<file path="src/rtl/unified_mem_arbiter.sv">
// rtl/unified_mem_arbiter.sv - Shares one single-ported memory between fetch and data requesters.
// Data has priority; fetch is forced after MAX_DEFER consecutive data wins over it.
module unified_mem_arbiter #(
  parameter int ADDR_W    = 32,
  parameter int DATA_W    = 32,
  parameter int MEM_LAT   = 2,
  parameter int MAX_DEFER = 4
) (
  input  logic              clock,
  input  logic              reset,
  input  logic              if_req,
  input  logic [ADDR_W-1:0] if_addr,
  output logic              if_gnt,
  output logic [DATA_W-1:0] if_rdata,
  output logic              if_valid,
  input  logic              d_req,
  input  logic              d_we,
  input  logic [ADDR_W-1:0] d_addr,
  input  logic [DATA_W-1:0] d_wdata,
  output logic              d_gnt,
  output logic [DATA_W-1:0] d_rdata,
  output logic              d_valid,
  output logic              mem_en,
  output logic              mem_we,
  output logic [ADDR_W-1:0] mem_addr,
  output logic [DATA_W-1:0] mem_wdata,
  input  logic [DATA_W-1:0] mem_rdata,
  output logic              stall
);

  localparam int LAT_W = (MEM_LAT > 1) ? $clog2(MEM_LAT) : 1;
  localparam int DEF_W = $clog2(MAX_DEFER + 1);
  localparam logic [LAT_W-1:0] LAT_INIT = LAT_W'(MEM_LAT - 1);
  localparam logic [DEF_W-1:0] DEF_MAX  = DEF_W'(MAX_DEFER);

  typedef enum logic [1:0] {IDLE, ACCESS, DONE} state_t;

  state_t           state, state_nxt;
  logic [LAT_W-1:0] lat_cnt;
  logic [DEF_W-1:0] defer_cnt;
  logic             own_d;
  logic             we_q;
  logic             sel_d, sel_f;

  assign sel_d = d_req && (!if_req || defer_cnt < DEF_MAX);
  assign sel_f = !sel_d && if_req;
  assign stall = if_req & ~if_valid;

  always_comb begin
    state_nxt = state;
    case (state)
      IDLE:    if (sel_d || sel_f) state_nxt = ACCESS;
      ACCESS:  if (lat_cnt == '0) state_nxt = DONE;
      DONE:    state_nxt = IDLE;
      default: state_nxt = IDLE;
    endcase
  end

  always_ff @(posedge clock) begin
    if (reset) begin
      state     <= IDLE;
      lat_cnt   <= '0;
      defer_cnt <= '0;
      own_d     <= 1'b0;
      we_q      <= 1'b0;
      if_gnt    <= 1'b0;
      d_gnt     <= 1'b0;
      if_valid  <= 1'b0;
      d_valid   <= 1'b0;
      if_rdata  <= '0;
      d_rdata   <= '0;
      mem_en    <= 1'b0;
      mem_we    <= 1'b0;
      mem_addr  <= '0;
      mem_wdata <= '0;
    end else begin
      state    <= state_nxt;
      if_gnt   <= 1'b0;
      d_gnt    <= 1'b0;
      if_valid <= 1'b0;
      d_valid  <= 1'b0;
      mem_we   <= 1'b0;
      case (state)
        IDLE: begin
          if (sel_d || sel_f) begin
            own_d     <= sel_d;
            we_q      <= sel_d & d_we;
            mem_we    <= sel_d & d_we;
            mem_en    <= 1'b1;
            mem_addr  <= sel_d ? d_addr : if_addr;
            mem_wdata <= sel_d ? d_wdata : '0;
            lat_cnt   <= LAT_INIT;
            if_gnt    <= sel_f;
            d_gnt     <= sel_d;
            if (sel_f)
              defer_cnt <= '0;
            else if (if_req && defer_cnt < DEF_MAX)
              defer_cnt <= defer_cnt + 1'b1;
          end
        end
        ACCESS: begin
          if (lat_cnt != '0) begin
            lat_cnt <= lat_cnt - 1'b1;
          end else begin
            mem_en <= 1'b0;
            if (own_d) begin
              d_valid <= 1'b1;
              d_rdata <= we_q ? '0 : mem_rdata;
            end else begin
              if_valid <= 1'b1;
              if_rdata <= mem_rdata;
            end
          end
        end
        default: ;
      endcase
    end
  end

endmodule

</file>
<file path="config.mk">
export PLATFORM = asap7
export DESIGN_NAME = unified_mem_arbiter
export DESIGN_NICKNAME = d
export VERILOG_FILES = /design/src/rtl/unified_mem_arbiter.sv
export SDC_FILE = /design/constraint.sdc
export NUM_CORES = 1
export LEC_CHECK = 0
export ABC_AREA = 1
export BUFFER_PORTS_ARGS = -buffer_cell BUFx2_ASAP7_75t_R
export CAP_MARGIN = 20
export CORE_ASPECT_RATIO = 1.1
export CORE_UTILIZATION = 53
export CORNER = TC
export DETAILED_ROUTE_END_ITERATION = 8
export GPL_TIMING_DRIVEN = 0
export HOLD_SLACK_MARGIN = 12.0
export PLACE_DENSITY = 0.93
export REMOVE_ABC_BUFFERS = 1
export SYNTH_ARGS = -nofsm -noshare
export SYNTH_HDL_FRONTEND = slang
export SYNTH_SLANG_ARGS = --single-unit
export TNS_END_PERCENT = 20
</file>
<file path="constraint.sdc">
# times in ps, capacitances in fF
create_clock -name clock -period 260 [get_ports clock]
set_input_delay 65 -clock clock [delete_from_list [all_inputs] [get_ports clock]]
set_output_delay 65 -clock clock [all_outputs]
set_load 10 [all_outputs]
</file>
### Word level (Yosys, flattened, before mapping)

Cells that the tools add are included.

| operators by class | value |
|---|---|
| reduce and logical (&&, ||, !) cells | 19 |
| bitwise logic cells | 8 |
| equal/unequal tests | 3 |
| multiplexer cells | 15 |
| $add $sub $neg | 2 |
| magnitude comparators | 1 |

Operator list:

| operator | number |
|---|---|
| 2-to-1 mux 32 bit | 3 |
| AND reduction 3 bit | 4 |
| 2-to-1 mux 3 bit | 2 |
| NOT 1 bit | 6 |
| AND reduction 2 bit | 3 |
| OR reduction 3 bit | 2 |
| 2-to-1 mux 1 bit | 5 |
| 2-to-1 mux 2 bit | 2 |
| inequality test 2 bit (second input constant) | 2 |
| case mux 1 bit (2 select lines) | 2 |
| case mux 2 bit (2 select lines) | 1 |
| nonzero test 2 bit | 2 |
| adder 3 x 1 -> 3 bit (second input constant) | 1 |
| logical AND 1 bit | 3 |
| less-than comparator 3 bit (second input constant) | 1 |
| bitwise AND 1 bit | 2 |
| == test 2 x 1 -> 1 bit (second input constant) | 1 |
| zero test 1 bit | 2 |
| zero test 2 bit | 1 |
| logical OR 1 bit | 2 |
| subtractor 1 bit (second input constant) | 1 |

| word-level totals | value |
|---|---|
| word-level logic and storage cells | 63 |
| bits of input ports | 133 |
| bits in registers | 142 |

### Logic depth before layout (Yosys ltp)

Gate-level depths: netlist (run 1).

| logic depth | value |
|---|---|
| word-level depth | 8 |
| mapped depth | 8 |
| depth with buffers taken out | 5 |

### Worst setup path before layout (run 1)

OpenSTA, ideal clock, no wires.

| timing | value |
|---|---|
| kind | reg-to-reg |
| start point | register state[1] |
| end point | register mem_wdata[10] |
| path buffers | 1 |
| data required time | 239.3 ps |
| stages on the path, launching flop included | 7 |
| slack | 28.5 ps |
| setup time | 20.7 ps |
| arrival | 210.8 ps |
| cell sequence | DFFHQNx1 > NAND2x2 > NOR2x2 > NOR2x2 > BUFx2 > NAND2x1 > NAND2x2 |

| between the ends | value |
|---|---|
| word-level cells in the longest chain between the ends | 2 |

Ends and longest elaborated chain:

| item | RTL line | source |
|---|---|---|
| start: declaration | 38 | `state_t state, state_nxt;` |
| start signal: assignment | 77 | `state <= state_nxt;` |
| zero test 2 bit | 83 | `case (state)` |
| AND reduction 2 bit (no source line) | n/a |  |
| end signal: assignment | 91 | `mem_wdata <= sel_d ? d_wdata : '0;` |
| end: declaration | 26 | `output logic [DATA_W-1:0] mem_wdata,` |

No other way between the ends.
A chain may end at the register's enable or synchronous reset.

### Worst setup path in the final report (run 1)

| timing | value |
|---|---|
| start point | register state[1] |
| end point | register mem_addr[11] |

| between the ends | value |
|---|---|
| word-level cells in the longest chain between the ends | 2 |

Ends and longest elaborated chain:

| item | RTL line | source |
|---|---|---|
| zero test 2 bit | 83 |  |
| AND reduction 2 bit (no source line) | n/a |  |
| end signal: assignment | 90 | `mem_addr <= sel_d ? d_addr : if_addr;` |
| end: declaration | 25 | `output logic [ADDR_W-1:0] mem_addr,` |

No other way between the ends.

==> impl_metrics.tcl, run 1 <==
set metrics [dict create \
    hp-start "mem_rdata[17]" \
    die_w_um 15.92 \
    slew_headroom 0.2719 \
    drc 0 \
    worst-endpoint-required_ps 329 \
    critPathArrivalTime_ps 330 \
    postRouteWirelength_um 2605 \
    r2r_cells 8 \
    rows 56 \
    drive_gt1_frac 0.4045 \
    clk-insertion-delay-late_ps 82 \
    crit_chain "BUFx6f -> NAND2x2 -> NOR2x2 -> NOR2x2 -> BUFx16f -> BUFx16f -> NAND2x1 -> OAI21x1" \
    timing.reg2reg.setup_slack_ps -1 \
    hold_path_end "if_rdata[17]" \
    overflow 0 \
    netlist_area_um2 113.0 \
    synth-compound-area-share 0.1765 \
    gr-usage-all-layers 0.1115 \
    fin_hold_ws_ps 15.39 \
    coreArea_um2 209.8 \
    worst_setup_path_start_kind "register" \
    critPathMaxStageDelay_ps 70 \
    synth_top_cell_by_area "DFFHQNx1" \
    synthCells 901 \
    clock-root-buffer "BUFx4" \
    finalCriticalPeriod_ps 261.3 \
    synthXorXnorAreaFrac 0.001419 \
    setup_viol 8 \
    synth_area_per_cell_um2 0.1254 \
    p_leak_nw 149.1 \
    stdcell_area_um2 153.8 \
    finClkSkew_ps 4.390 \
    place_hpwl_um 1799 \
    ys_warn_count 1 \
    area_growth_pct 36.11 \
    fmax_mhz 3826 \
    nets 1405 \
    vias 8499 \
    hold_viol 0 \
    fin_crit_sh 1.005 \
    synth_comb_area_leader "simple AND/OR/NAND/NOR gates" \
    io_buffer_count 267 \
    path_max_fanout 25 \
    endpoint_kind "register" \
    wire_per_inst_um 1.867 \
    critical_path_class "register to register" \
    drtIter0Drc 119 \
    antenna_cells 0 \
    die_h_um 17.32 \
    cts_max_level 4 \
    dp_worst_setup_slack_ps -148.3 \
    cts.clk_slew.worst_paths_ps 15 \
    die_area_um2 275.7 \
    ir_drop_v 0.006848 \
    synthSimpleGateAreaFrac 0.3282 \
    cts_tree "built" \
    whs_path_depth 3 \
    tightest_slew_ps 233.0 \
    post_drt_via_cell_ratio 6.092 \
    grt_start_max_net_pins 36 \
    synth_top_area_frac 0.3664 \
    rsz0062_at_grt "true" \
    maxCapViolCount 0 \
    clk_path_buf_depth 2 \
    setup_ws_ps -1.337 \
    grt_pass1_vias 8378 \
    yosysSeqAreaShare 0.3664 \
    p_per_area_nw_per_um2 13910 \
    status "finished with violations" \
    synth_seq_cells 142 \
    initial_core_util 0.5386 \
    cts_num_sinks 142 \
    drv_slew 0 \
    yosys.area_share.adder 0 \
    netlist_top_cells_area "DFFHQNx1 (37%), NAND2x1 (14%), OAI21x1 (10%), NAND3x1 (9.5%), AOI21x1 (6.9%)" \
    violations "negative setup slack" \
    synth.distinct_cells 24 \
    r2r-start "state[1]" \
    pin_count 268 \
    ant_nets 0 \
    placed_area_um2 135.4 \
    hold_path_class "input port to register" \
    routabilityCongestion 0.5591 \
    cts_inserted_buffers 17 \
    r2r-end "mem_addr[11]" \
    worst_path_max_delay_cell "DFFHQNx2" \
    grt_pass1_wl_um 3943 \
    drt-pass1-iter-count 4 \
]
cells in the mapped netlist:
cell,count
BUFx6f,12
NOR3x1,3
OAI21x1,100
DFFHQNx1,142
INVx2,3
NAND2x1,177
BUFx3,8
NOR2x2,3
OA21x2,1
BUFx2,31
NAND2x2,21
AND2x4,1
AOI21x1,67
NAND3x1,67
AO21x1,3
XOR2x2,1
NOR2x1,38
AND2x2,34
OR3x1,1
AO21x2,1
BUFx12f,5
BUFx4f,6
INVx1,172
AND3x1,4
worst max-delay path by stage:
| stage | from | endpoint | slack [ps] | cells past startpoint |
|---|---|---|---|---|
| detailed placement | reset | mem_addr[18] | -148 | 8 |
| CTS | defer_cnt[2] | mem_wdata[14] | -6 | 5 |
| global route | state[1] | mem_addr[20] | -10 | 8 |
| finish | state[1] | mem_addr[11] | -1 | 8 |
| floorplan | own_d | d_rdata[0] | -748 | 3 |
| global placement | own_d | d_rdata[26] | -987 | 3 |
state kept, by name (all words and copies together), names as in the netlist, 2 cells and up:
name / cells
mem_addr: 32
if_rdata: 32
d_rdata: 32
mem_wdata: 32
defer_cnt: 3
state: 2
cell families (layout without fill, tap and decap cells):
family | Yosys count | count (layout)
simple gates | 349 | 351
xor+xnor | 1 | 1
flops | 142 | 142
buf+inv | 237 | 617
compound gates | 172 | 172
through the flow:
stage | power (mW) | TNS, ps | cells | utilization
after detailed placement | 1.397 | -11782 | 1245 | 0.6454
after global placement | 1.356 | -91377 | 1218 | 0.6149
after floorplan | 1.215 | -55573 | 839 | -
final | 2.139 | -7.715 | 1395 | 0.7331
after global routing | 2.189 | -151.5 | 1395 | 0.7331
after CTS | 2.106 | -98.70 | 1375 | 0.7119
area by class of cell:
cell class              count  area [um2]
repair buffers            412       37.57
fillers                   887       56.00
flip-flops and latches    142       41.47
well taps                 112       3.266
clock inverters             6      0.4957
inverters                 175       7.917
clock buffers              24       5.147
multi-input cells         524       57.97
layer usage:
layer / wire length, um / up-vias / part of all wire / global-route usage
M4: 260 / 208 / 0.10 / 0.04451
M3: 1368 / 505 / 0.53 / 0.2400
M7: 0 / - / 0 / 0
M2: 789 / 4323 / 0.30 / 0.2084
M6: 0 / 0 / 0 / 0
M5: 187 / 0 / 0.072 / 0.05079
M1: - / 3463 / - / -
placed cells by master (no fill, tap or decap), types with 5 or more instances in the layout:
cell type | synthesis | layout
BUFx16f | 0 | 6
BUFx6f | 12 | 12
BUFx3 | 8 | 142
INVx3 | 0 | 5
BUFx10 | 0 | 27
DFFHQNx1 | 142 | 139
NAND2x2 | 21 | 22
AOI21x1 | 67 | 67
BUFx2 | 31 | 233
AND2x2 | 34 | 34
OAI21x1 | 100 | 100
BUFx4f | 6 | 6
NAND2x1 | 177 | 176
BUFx24 | 0 | 6
INVx1 | 172 | 169
NOR2x1 | 38 | 38
NAND3x1 | 67 | 66
power breakdown:
group / switching [mW] / total (mW) / internal [mW]
Sequential: 0.0208 / 0.747 / 0.727
Clock: 0.260 / 0.684 / 0.424
Combinational: 0.459 / 0.708 / 0.249
Total: 0.740 / 2.14 / 1.40
critical path, delay by kind of cell (launching register included):
kind / cells / cell delay (ps)
and+or+nand+nor: 4 / 74
buffers and inverters: 3 / 83
AOI/OAI and AO/OA: 1 / 10
DFF: 1 / 70
timing repair:
| action | 4_1_cts | 5_1_grt |
|---|---|---|
| setup buffers | 10 | 12 |
| hold buffers | 89 | 5 |
| endpoints found under the hold margin | 90 | 5 |
| cloned | 1 | 3 |
| pin swaps | 11 | 3 |
| endpoints found under the setup margin | 131 | 218 |
| gates resized for setup | 20 | 146 |
Power figures use the tool's default switching activity.
==> inputs of run 2 (changes only) <==
- CORE_MARGIN: default -> 1.2
- CORE_UTILIZATION: 53 -> 54
- CTS_BUF_LIST: default -> BUFx2_ASAP7_75t_R
- PLACE_DENSITY: 0.93 -> 0.94
==> run 2 against run 1 <==
  * The flow still finishes with violations (negative setup slack)
  * Die area rose by 3.2%
  * Maximum frequency decreased by 1.1%
  * Sequential power about the same
  * Clock power down 51%
  * Flip-flop and latch count stayed put
  * Clock-buffer cell count is 6 lower
  * Largest power group is now combinational logic
==> impl_metrics.tcl, run 2 (same netlist as run 1, synthesis figures left out) <==
set metrics [dict create \
    violations "negative setup slack" \
    ir_drop_v 0.005446 \
    fin_crit_sh 1.016 \
    tns_ps -18.20 \
    intPower_mw 1.131 \
    r2r-start "own_d" \
    antenna_cells 0 \
    endpoint_kind "primary output" \
    busiest_layer "M3" \
    drtIter0Drc 106 \
    grt_pass1_wl_um 4539 \
    maxCapViolCount 0 \
    switchingPower_uw 774.5 \
    rsz0062_at_grt "true" \
    pwr-share-clk 0.176 \
    die_h_um 17.57 \
    wl_m4_um 278 \
    die_w_um 16.19 \
    grt_start_max_net_pins 40 \
    dp_worst_setup_slack_ps -97.23 \
    drv_slew 0 \
    coreArea_um2 203.7 \
    area_growth_pct 48.74 \
    placedCellCount 1245 \
    tightest_slew_ps 136.0 \
    setup_viol 10 \
    io_buffer_count 267 \
    final_cell_mix "BUFx2 (336), NAND2x1 (176), BUFx6f (147)" \
    cts.clk_slew.worst_paths_ps 40 \
    place_hpwl_um 1900 \
    timing.reg2reg.setup_slack_ps -4 \
    clk_path_buf_depth 2 \
    p_per_area_nw_per_um2 11340 \
    final_common_cell "BUFx2" \
    p_leak_nw 179.1 \
    finClkSkew_ps 7.987 \
    pin_count 268 \
    grt_use_m3 0.2867 \
    hp-start "d_addr[0]" \
    seq_power_share 0.393 \
    setup_ws_ps -4.136 \
    initial_core_util 0.5549 \
    cts_max_level 4 \
    fmax_mhz 3786 \
    clock-root-buffer "BUFx2" \
    vias 9689 \
    finalCriticalPeriod_ps 264.1 \
    slew_headroom 0.5750 \
    drt-pass1-iter-count 6 \
    cts_inserted_buffers 17 \
    path_max_fanout 2 \
    wl_m3_um 1921 \
    drc 0 \
    cts_num_sinks 142 \
    grtUsagem4 0.03933 \
    wl_m2_um 994 \
    overflow 0 \
    die_area_um2 284.6 \
    clk-insertion-delay-late_ps 83 \
    status "finished with violations" \
    ant_nets 0 \
    post_drt_via_cell_ratio 6.429 \
    swShare 0.4063 \
    wire_per_inst_um 2.279 \
    cts_tree "built" \
    postRouteWirelength_um 3434 \
    grt_pass1_vias 9238 \
    m2_usage 0.2201 \
    worst-endpoint-required_ps 195 \
    rows 55 \
    nets 1520 \
    routabilityCongestion 0.5549 \
    final_util 0.8253 \
    critical_path_class "register to primary output" \
    gr-usage-all-layers 0.1250 \
    critical_path.startpoint "if_valid" \
    hold_path_class "input port to register" \
    drive_gt1_frac 0.5433 \
    layout.cells.non_filler 1507 \
    p_comb_frac 0.430 \
    worst_setup_path_start_kind "register" \
    critPathArrivalTime_ps 199 \
    hold_viol 0 \
]
-- run 2: cell types whose count changed in the layout (fill, tap and decap cells not counted), moves of 3 or more --
cell     change
BUFx10      -16
BUFx16f      -3
BUFx2      +103
BUFx24       -3
BUFx3       -99
BUFx4f       -6
BUFx6f     +135
INVx1      -124
INVx2      +127
INVx4        +4
-- run 2: layout make-up --
type                            count  area, um2
Timing Repair inverter              1     0.1166
Tap cell                          110      3.208
Timing Repair Buffer              527      53.33
Sequential cell                   142      41.49
Multi-Input combinational cell    523      57.82
Inverter                          175      9.929
Clock inverter                     11     0.8894
Fill cell                         726      35.58
Clock buffer                       18      1.312
-- run 2: metal layers --
| layer | share of wire | up-vias |
|---|---|---|
| M2 | 0.29 | 5085 |
| M1 | - | 3691 |
| M3 | 0.56 | 672 |
| M5 | 0.068 | 2 |
| M4 | 0.081 | 237 |
| M6 | 0 | 2 |
| M7 | 0.0012 | - |
-- run 2: path summary, 6_finish.rpt --
path	endpoint	cells after the start
setup / recovery	stall	2
hold / removal	mem_addr[0]	4
setup reg to reg	if_rdata[13]	6
hold reg to reg	d_rdata[20]	3
-- run 2: what timing repair did --
item | 4_1_cts | 5_1_grt
gates cloned | 1 | 2
hold endpoints to repair | 105 | 12
setup buffers | 13 | 32
pin swaps | 6 | 0
hold buffers | 173 | 14
resized for setup | 212 | 338
setup endpoints to repair | 266 | 213
-- run 2: critical path, stage by stage, from the launching register on --
cell,delay [ps]
DFFHQNx1,63
AND2x2,28
BUFx6f,22
-- run 2: stage by stage --
step	hold slack, ps	instance area, um2	power (mW)
after floorplan	59.71	106.3	1.215
after global placement	62.82	129.0	1.356
after detailed placement	63.29	135.7	1.401
after CTS	12.08	155.9	1.793
after global routing	12.11	168.1	1.945
final	17.88	168.1	1.906
-- run 2: power groups by stage --
| stage | clock, mW | sequential (mW) | combinational [mW] |
|---|---|---|---|
| floorplan | 0 | 0.780 | 0.435 |
| global placement | 0 | 0.785 | 0.571 |
| detailed placement | 0 | 0.774 | 0.628 |
| CTS | 0.333 | 0.739 | 0.721 |
| global route | 0.352 | 0.752 | 0.841 |
| finish | 0.336 | 0.750 | 0.820 |
==> inputs of run 3 (changes only) <==
- ABC_AREA: 1 -> default
- CORE_UTILIZATION: 54 -> 51
- PLACE_DENSITY: 0.94 -> 0.95
==> run 3 against run 2 <==
  * The flow still finishes with violations (negative setup slack)
  * Clock skew grew 0.31 ps
  * Wire length shrank 10%
  * Die area shrank 19%
  * Clock power grew 4%
  * Worst setup slack lost 2.8 ps
  * Hold slack gained 3.3 ps
  * Combinational power shrank 21%
  * Sequential power grew 1%
  * Global-route usage grew 1.5 points
  * Via count shrank 16%
  * Critical path type unchanged
  * Largest cell class is now buffers
==> impl_metrics.tcl, run 3 <==
set metrics [dict create \
    slew_headroom 0.5452 \
    grt_start_max_net_pins 47 \
    fmax_mhz 3746 \
    maxCapViolCount 0 \
    drtIter0Drc 154 \
    layout.cells.non_filler 1144 \
    final_common_cell "BUFx2" \
    vias 8166 \
    setup_viol 42 \
    ir_drop_v 0.003667 \
    grt_pass1_wl_um 4018 \
    finClkSkew_ps 8.298 \
    place_hpwl_um 1524 \
    worst-endpoint-required_ps 195 \
    area_growth_pct 57.14 \
    violations "negative setup slack" \
    cp_top_family "flip-flops" \
    final_util 0.8318 \
    placed_area_um2 102.3 \
    critical_path_class "register to primary output" \
    clk_path_buf_depth 2 \
    clk-insertion-delay-late_ps 86 \
    crit_chain "INVx1 -> BUFx6f" \
    die_area_um2 229.7 \
    critPathArrivalTime_ps 202 \
    post_drt_via_cell_ratio 7.138 \
    cts_inserted_buffers 17 \
    netlist_area_um2 82.98 \
    worst_setup_path_start_kind "register" \
    gr-usage-all-layers 0.1396 \
    synth_comb_area_leader "compound AO/OA/AOI/OAI gates" \
    coreArea_um2 156.8 \
    yosys.area_share.adder 0 \
    status "finished with violations" \
    placedCellCount 926 \
    stdcell_area_um2 130.4 \
    die_h_um 15.78 \
    synth_area_per_cell_um2 0.1378 \
    final_cell_mix "BUFx2 (307), DFFHQNx1 (141), BUFx6f (137)" \
    synthSimpleGateAreaFrac 0.06941 \
    synth-compound-area-share 0.3043 \
    routabilityCongestion 0.5665 \
    drt-pass1-iter-count 4 \
    cts_max_level 4 \
    synth_seq_cells 142 \
    dp_worst_setup_slack_ps -131.2 \
    initial_core_util 0.5293 \
    endpoint_kind "primary output" \
    clock-root-buffer "BUFx2" \
    yosys-top-cells-count "DFFHQNx1 (142), INVx1 (142), AO22x2 (77), OA211x2 (65), AO21x1 (37)" \
    cts_tree "built" \
    path_buf_inv 2 \
    rows 48 \
    synth_flop_cell "DFFHQNx1" \
    yosysSeqAreaShare 0.4990 \
    nets 1169 \
    p_per_area_nw_per_um2 13470 \
    postRouteWirelength_um 3074 \
    critPathMaxStageDelay_ps 68 \
    ant_nets 0 \
    drive_gt1_frac 0.7032 \
    drv_slew 0 \
    path_max_fanout 2 \
    fin_crit_sh 1.027 \
    synthCells 602 \
    async_flop_share 0 \
    pin_count 268 \
    cts_num_sinks 142 \
    overflow 0 \
    synthXorXnorAreaFrac 0 \
    netlist_top_cells_area "DFFHQNx1 (50%), AO22x2 (14%), OA211x2 (9.1%), INVx1 (7.5%), AO21x1 (3.9%)" \
    fillers 452 \
    setup_ws_ps -6.955 \
    antenna_cells 0 \
    ys_warn_count 1 \
    synth_top_area_frac 0.4990 \
    p_leak_nw 144.2 \
    tightest_slew_ps 145.5 \
    finalCriticalPeriod_ps 267.0 \
    synth_top_cell_by_area "DFFHQNx1" \
    die_w_um 14.56 \
    grt_pass1_vias 7532 \
    cts.clk_slew.worst_paths_ps 44 \
    rsz0062_at_grt "true" \
    hold_path_class "input port to register" \
    finalPower_mw 1.757 \
    worst_path_max_delay_cell "DFFHQNx1" \
    drc 0 \
    hold_viol 0 \
    io_buffer_count 267 \
    wire_per_inst_um 2.687 \
    synth.distinct_cells 26 \
]
==> run 3: worst paths after layout <==
check               startpoint  cells after the start  slack [ps]            to
setup / recovery  if_rdata[22]                      2          -7  if_rdata[22]
setup reg to reg      state[0]                      4          -6   d_rdata[13]
hold reg to reg    mem_addr[2]                      2          67   mem_addr[2]
hold / removal           reset                      3          21       lat_cnt
==> run 3: logic make-up (layout without fill, tap and decap cells) <==
family | Yosys count | count (layout)
AOI/OAI and AO/OA | 205 | 206
DFF | 142 | 142
buffers and inverters | 190 | 634
and+or+nand+nor | 65 | 66
==> run 3: worst min-delay path, cell delays in order <==
cell and delay (ps):
BUFx2 29, AO221x1 26, INVx1 7
==> run 3: report_power, final <==
part	switching (mW)	internal [mW]
registers	0.0347	0.725
logic	0.365	0.281
clock network	0.261	0.0906
==> run 3: layout make-up <==
type / count / area (um2) / share of cell area
tap: 96 / 2.799 / 0.02147
inverter: 144 / 7.538 / 0.05781
clock buffer: 17 / 1.239 / 0.009505
sequential: 142 / 41.44 / 0.3178
timing repair buffer: 459 / 44.38 / 0.3404
multi-input combinational: 272 / 31.62 / 0.2425
clock inverter: 14 / 1.371 / 0.01051
==> run 3: stage by stage <==
stage	hold slack, ps	setup TNS, ps
3_3_place_gp	65.59	-20437
4_1_cts	12.15	-51.66
3_5_place_dp	65.54	-11981
5_1_grt	11.29	-1118
2_1_floorplan	62.41	-9580
6_report	21.20	-101.0
==> run 3: repair_timing <==
action | CTS | global route
hold endpoints to repair | 126 | 5
setup buffers | 7 | 21
gates cloned | 2 | 0
resized for setup | 181 | 315
hold buffers | 153 | 5
endpoints found under the setup margin | 257 | 192
pin swaps | 5 | 18
==> run 3: routing by layer <==
layer / vias to the layer above / wire, um / GRT usage
M7: - / 0 / 0
M4: 174 / 500 / 0.08213
M3: 937 / 1492 / 0.2921
M2: 4170 / 894 / 0.2589
M1: 2885 / - / -
M5: 0 / 187 / 0.04940
M6: 0 / 0 / 0
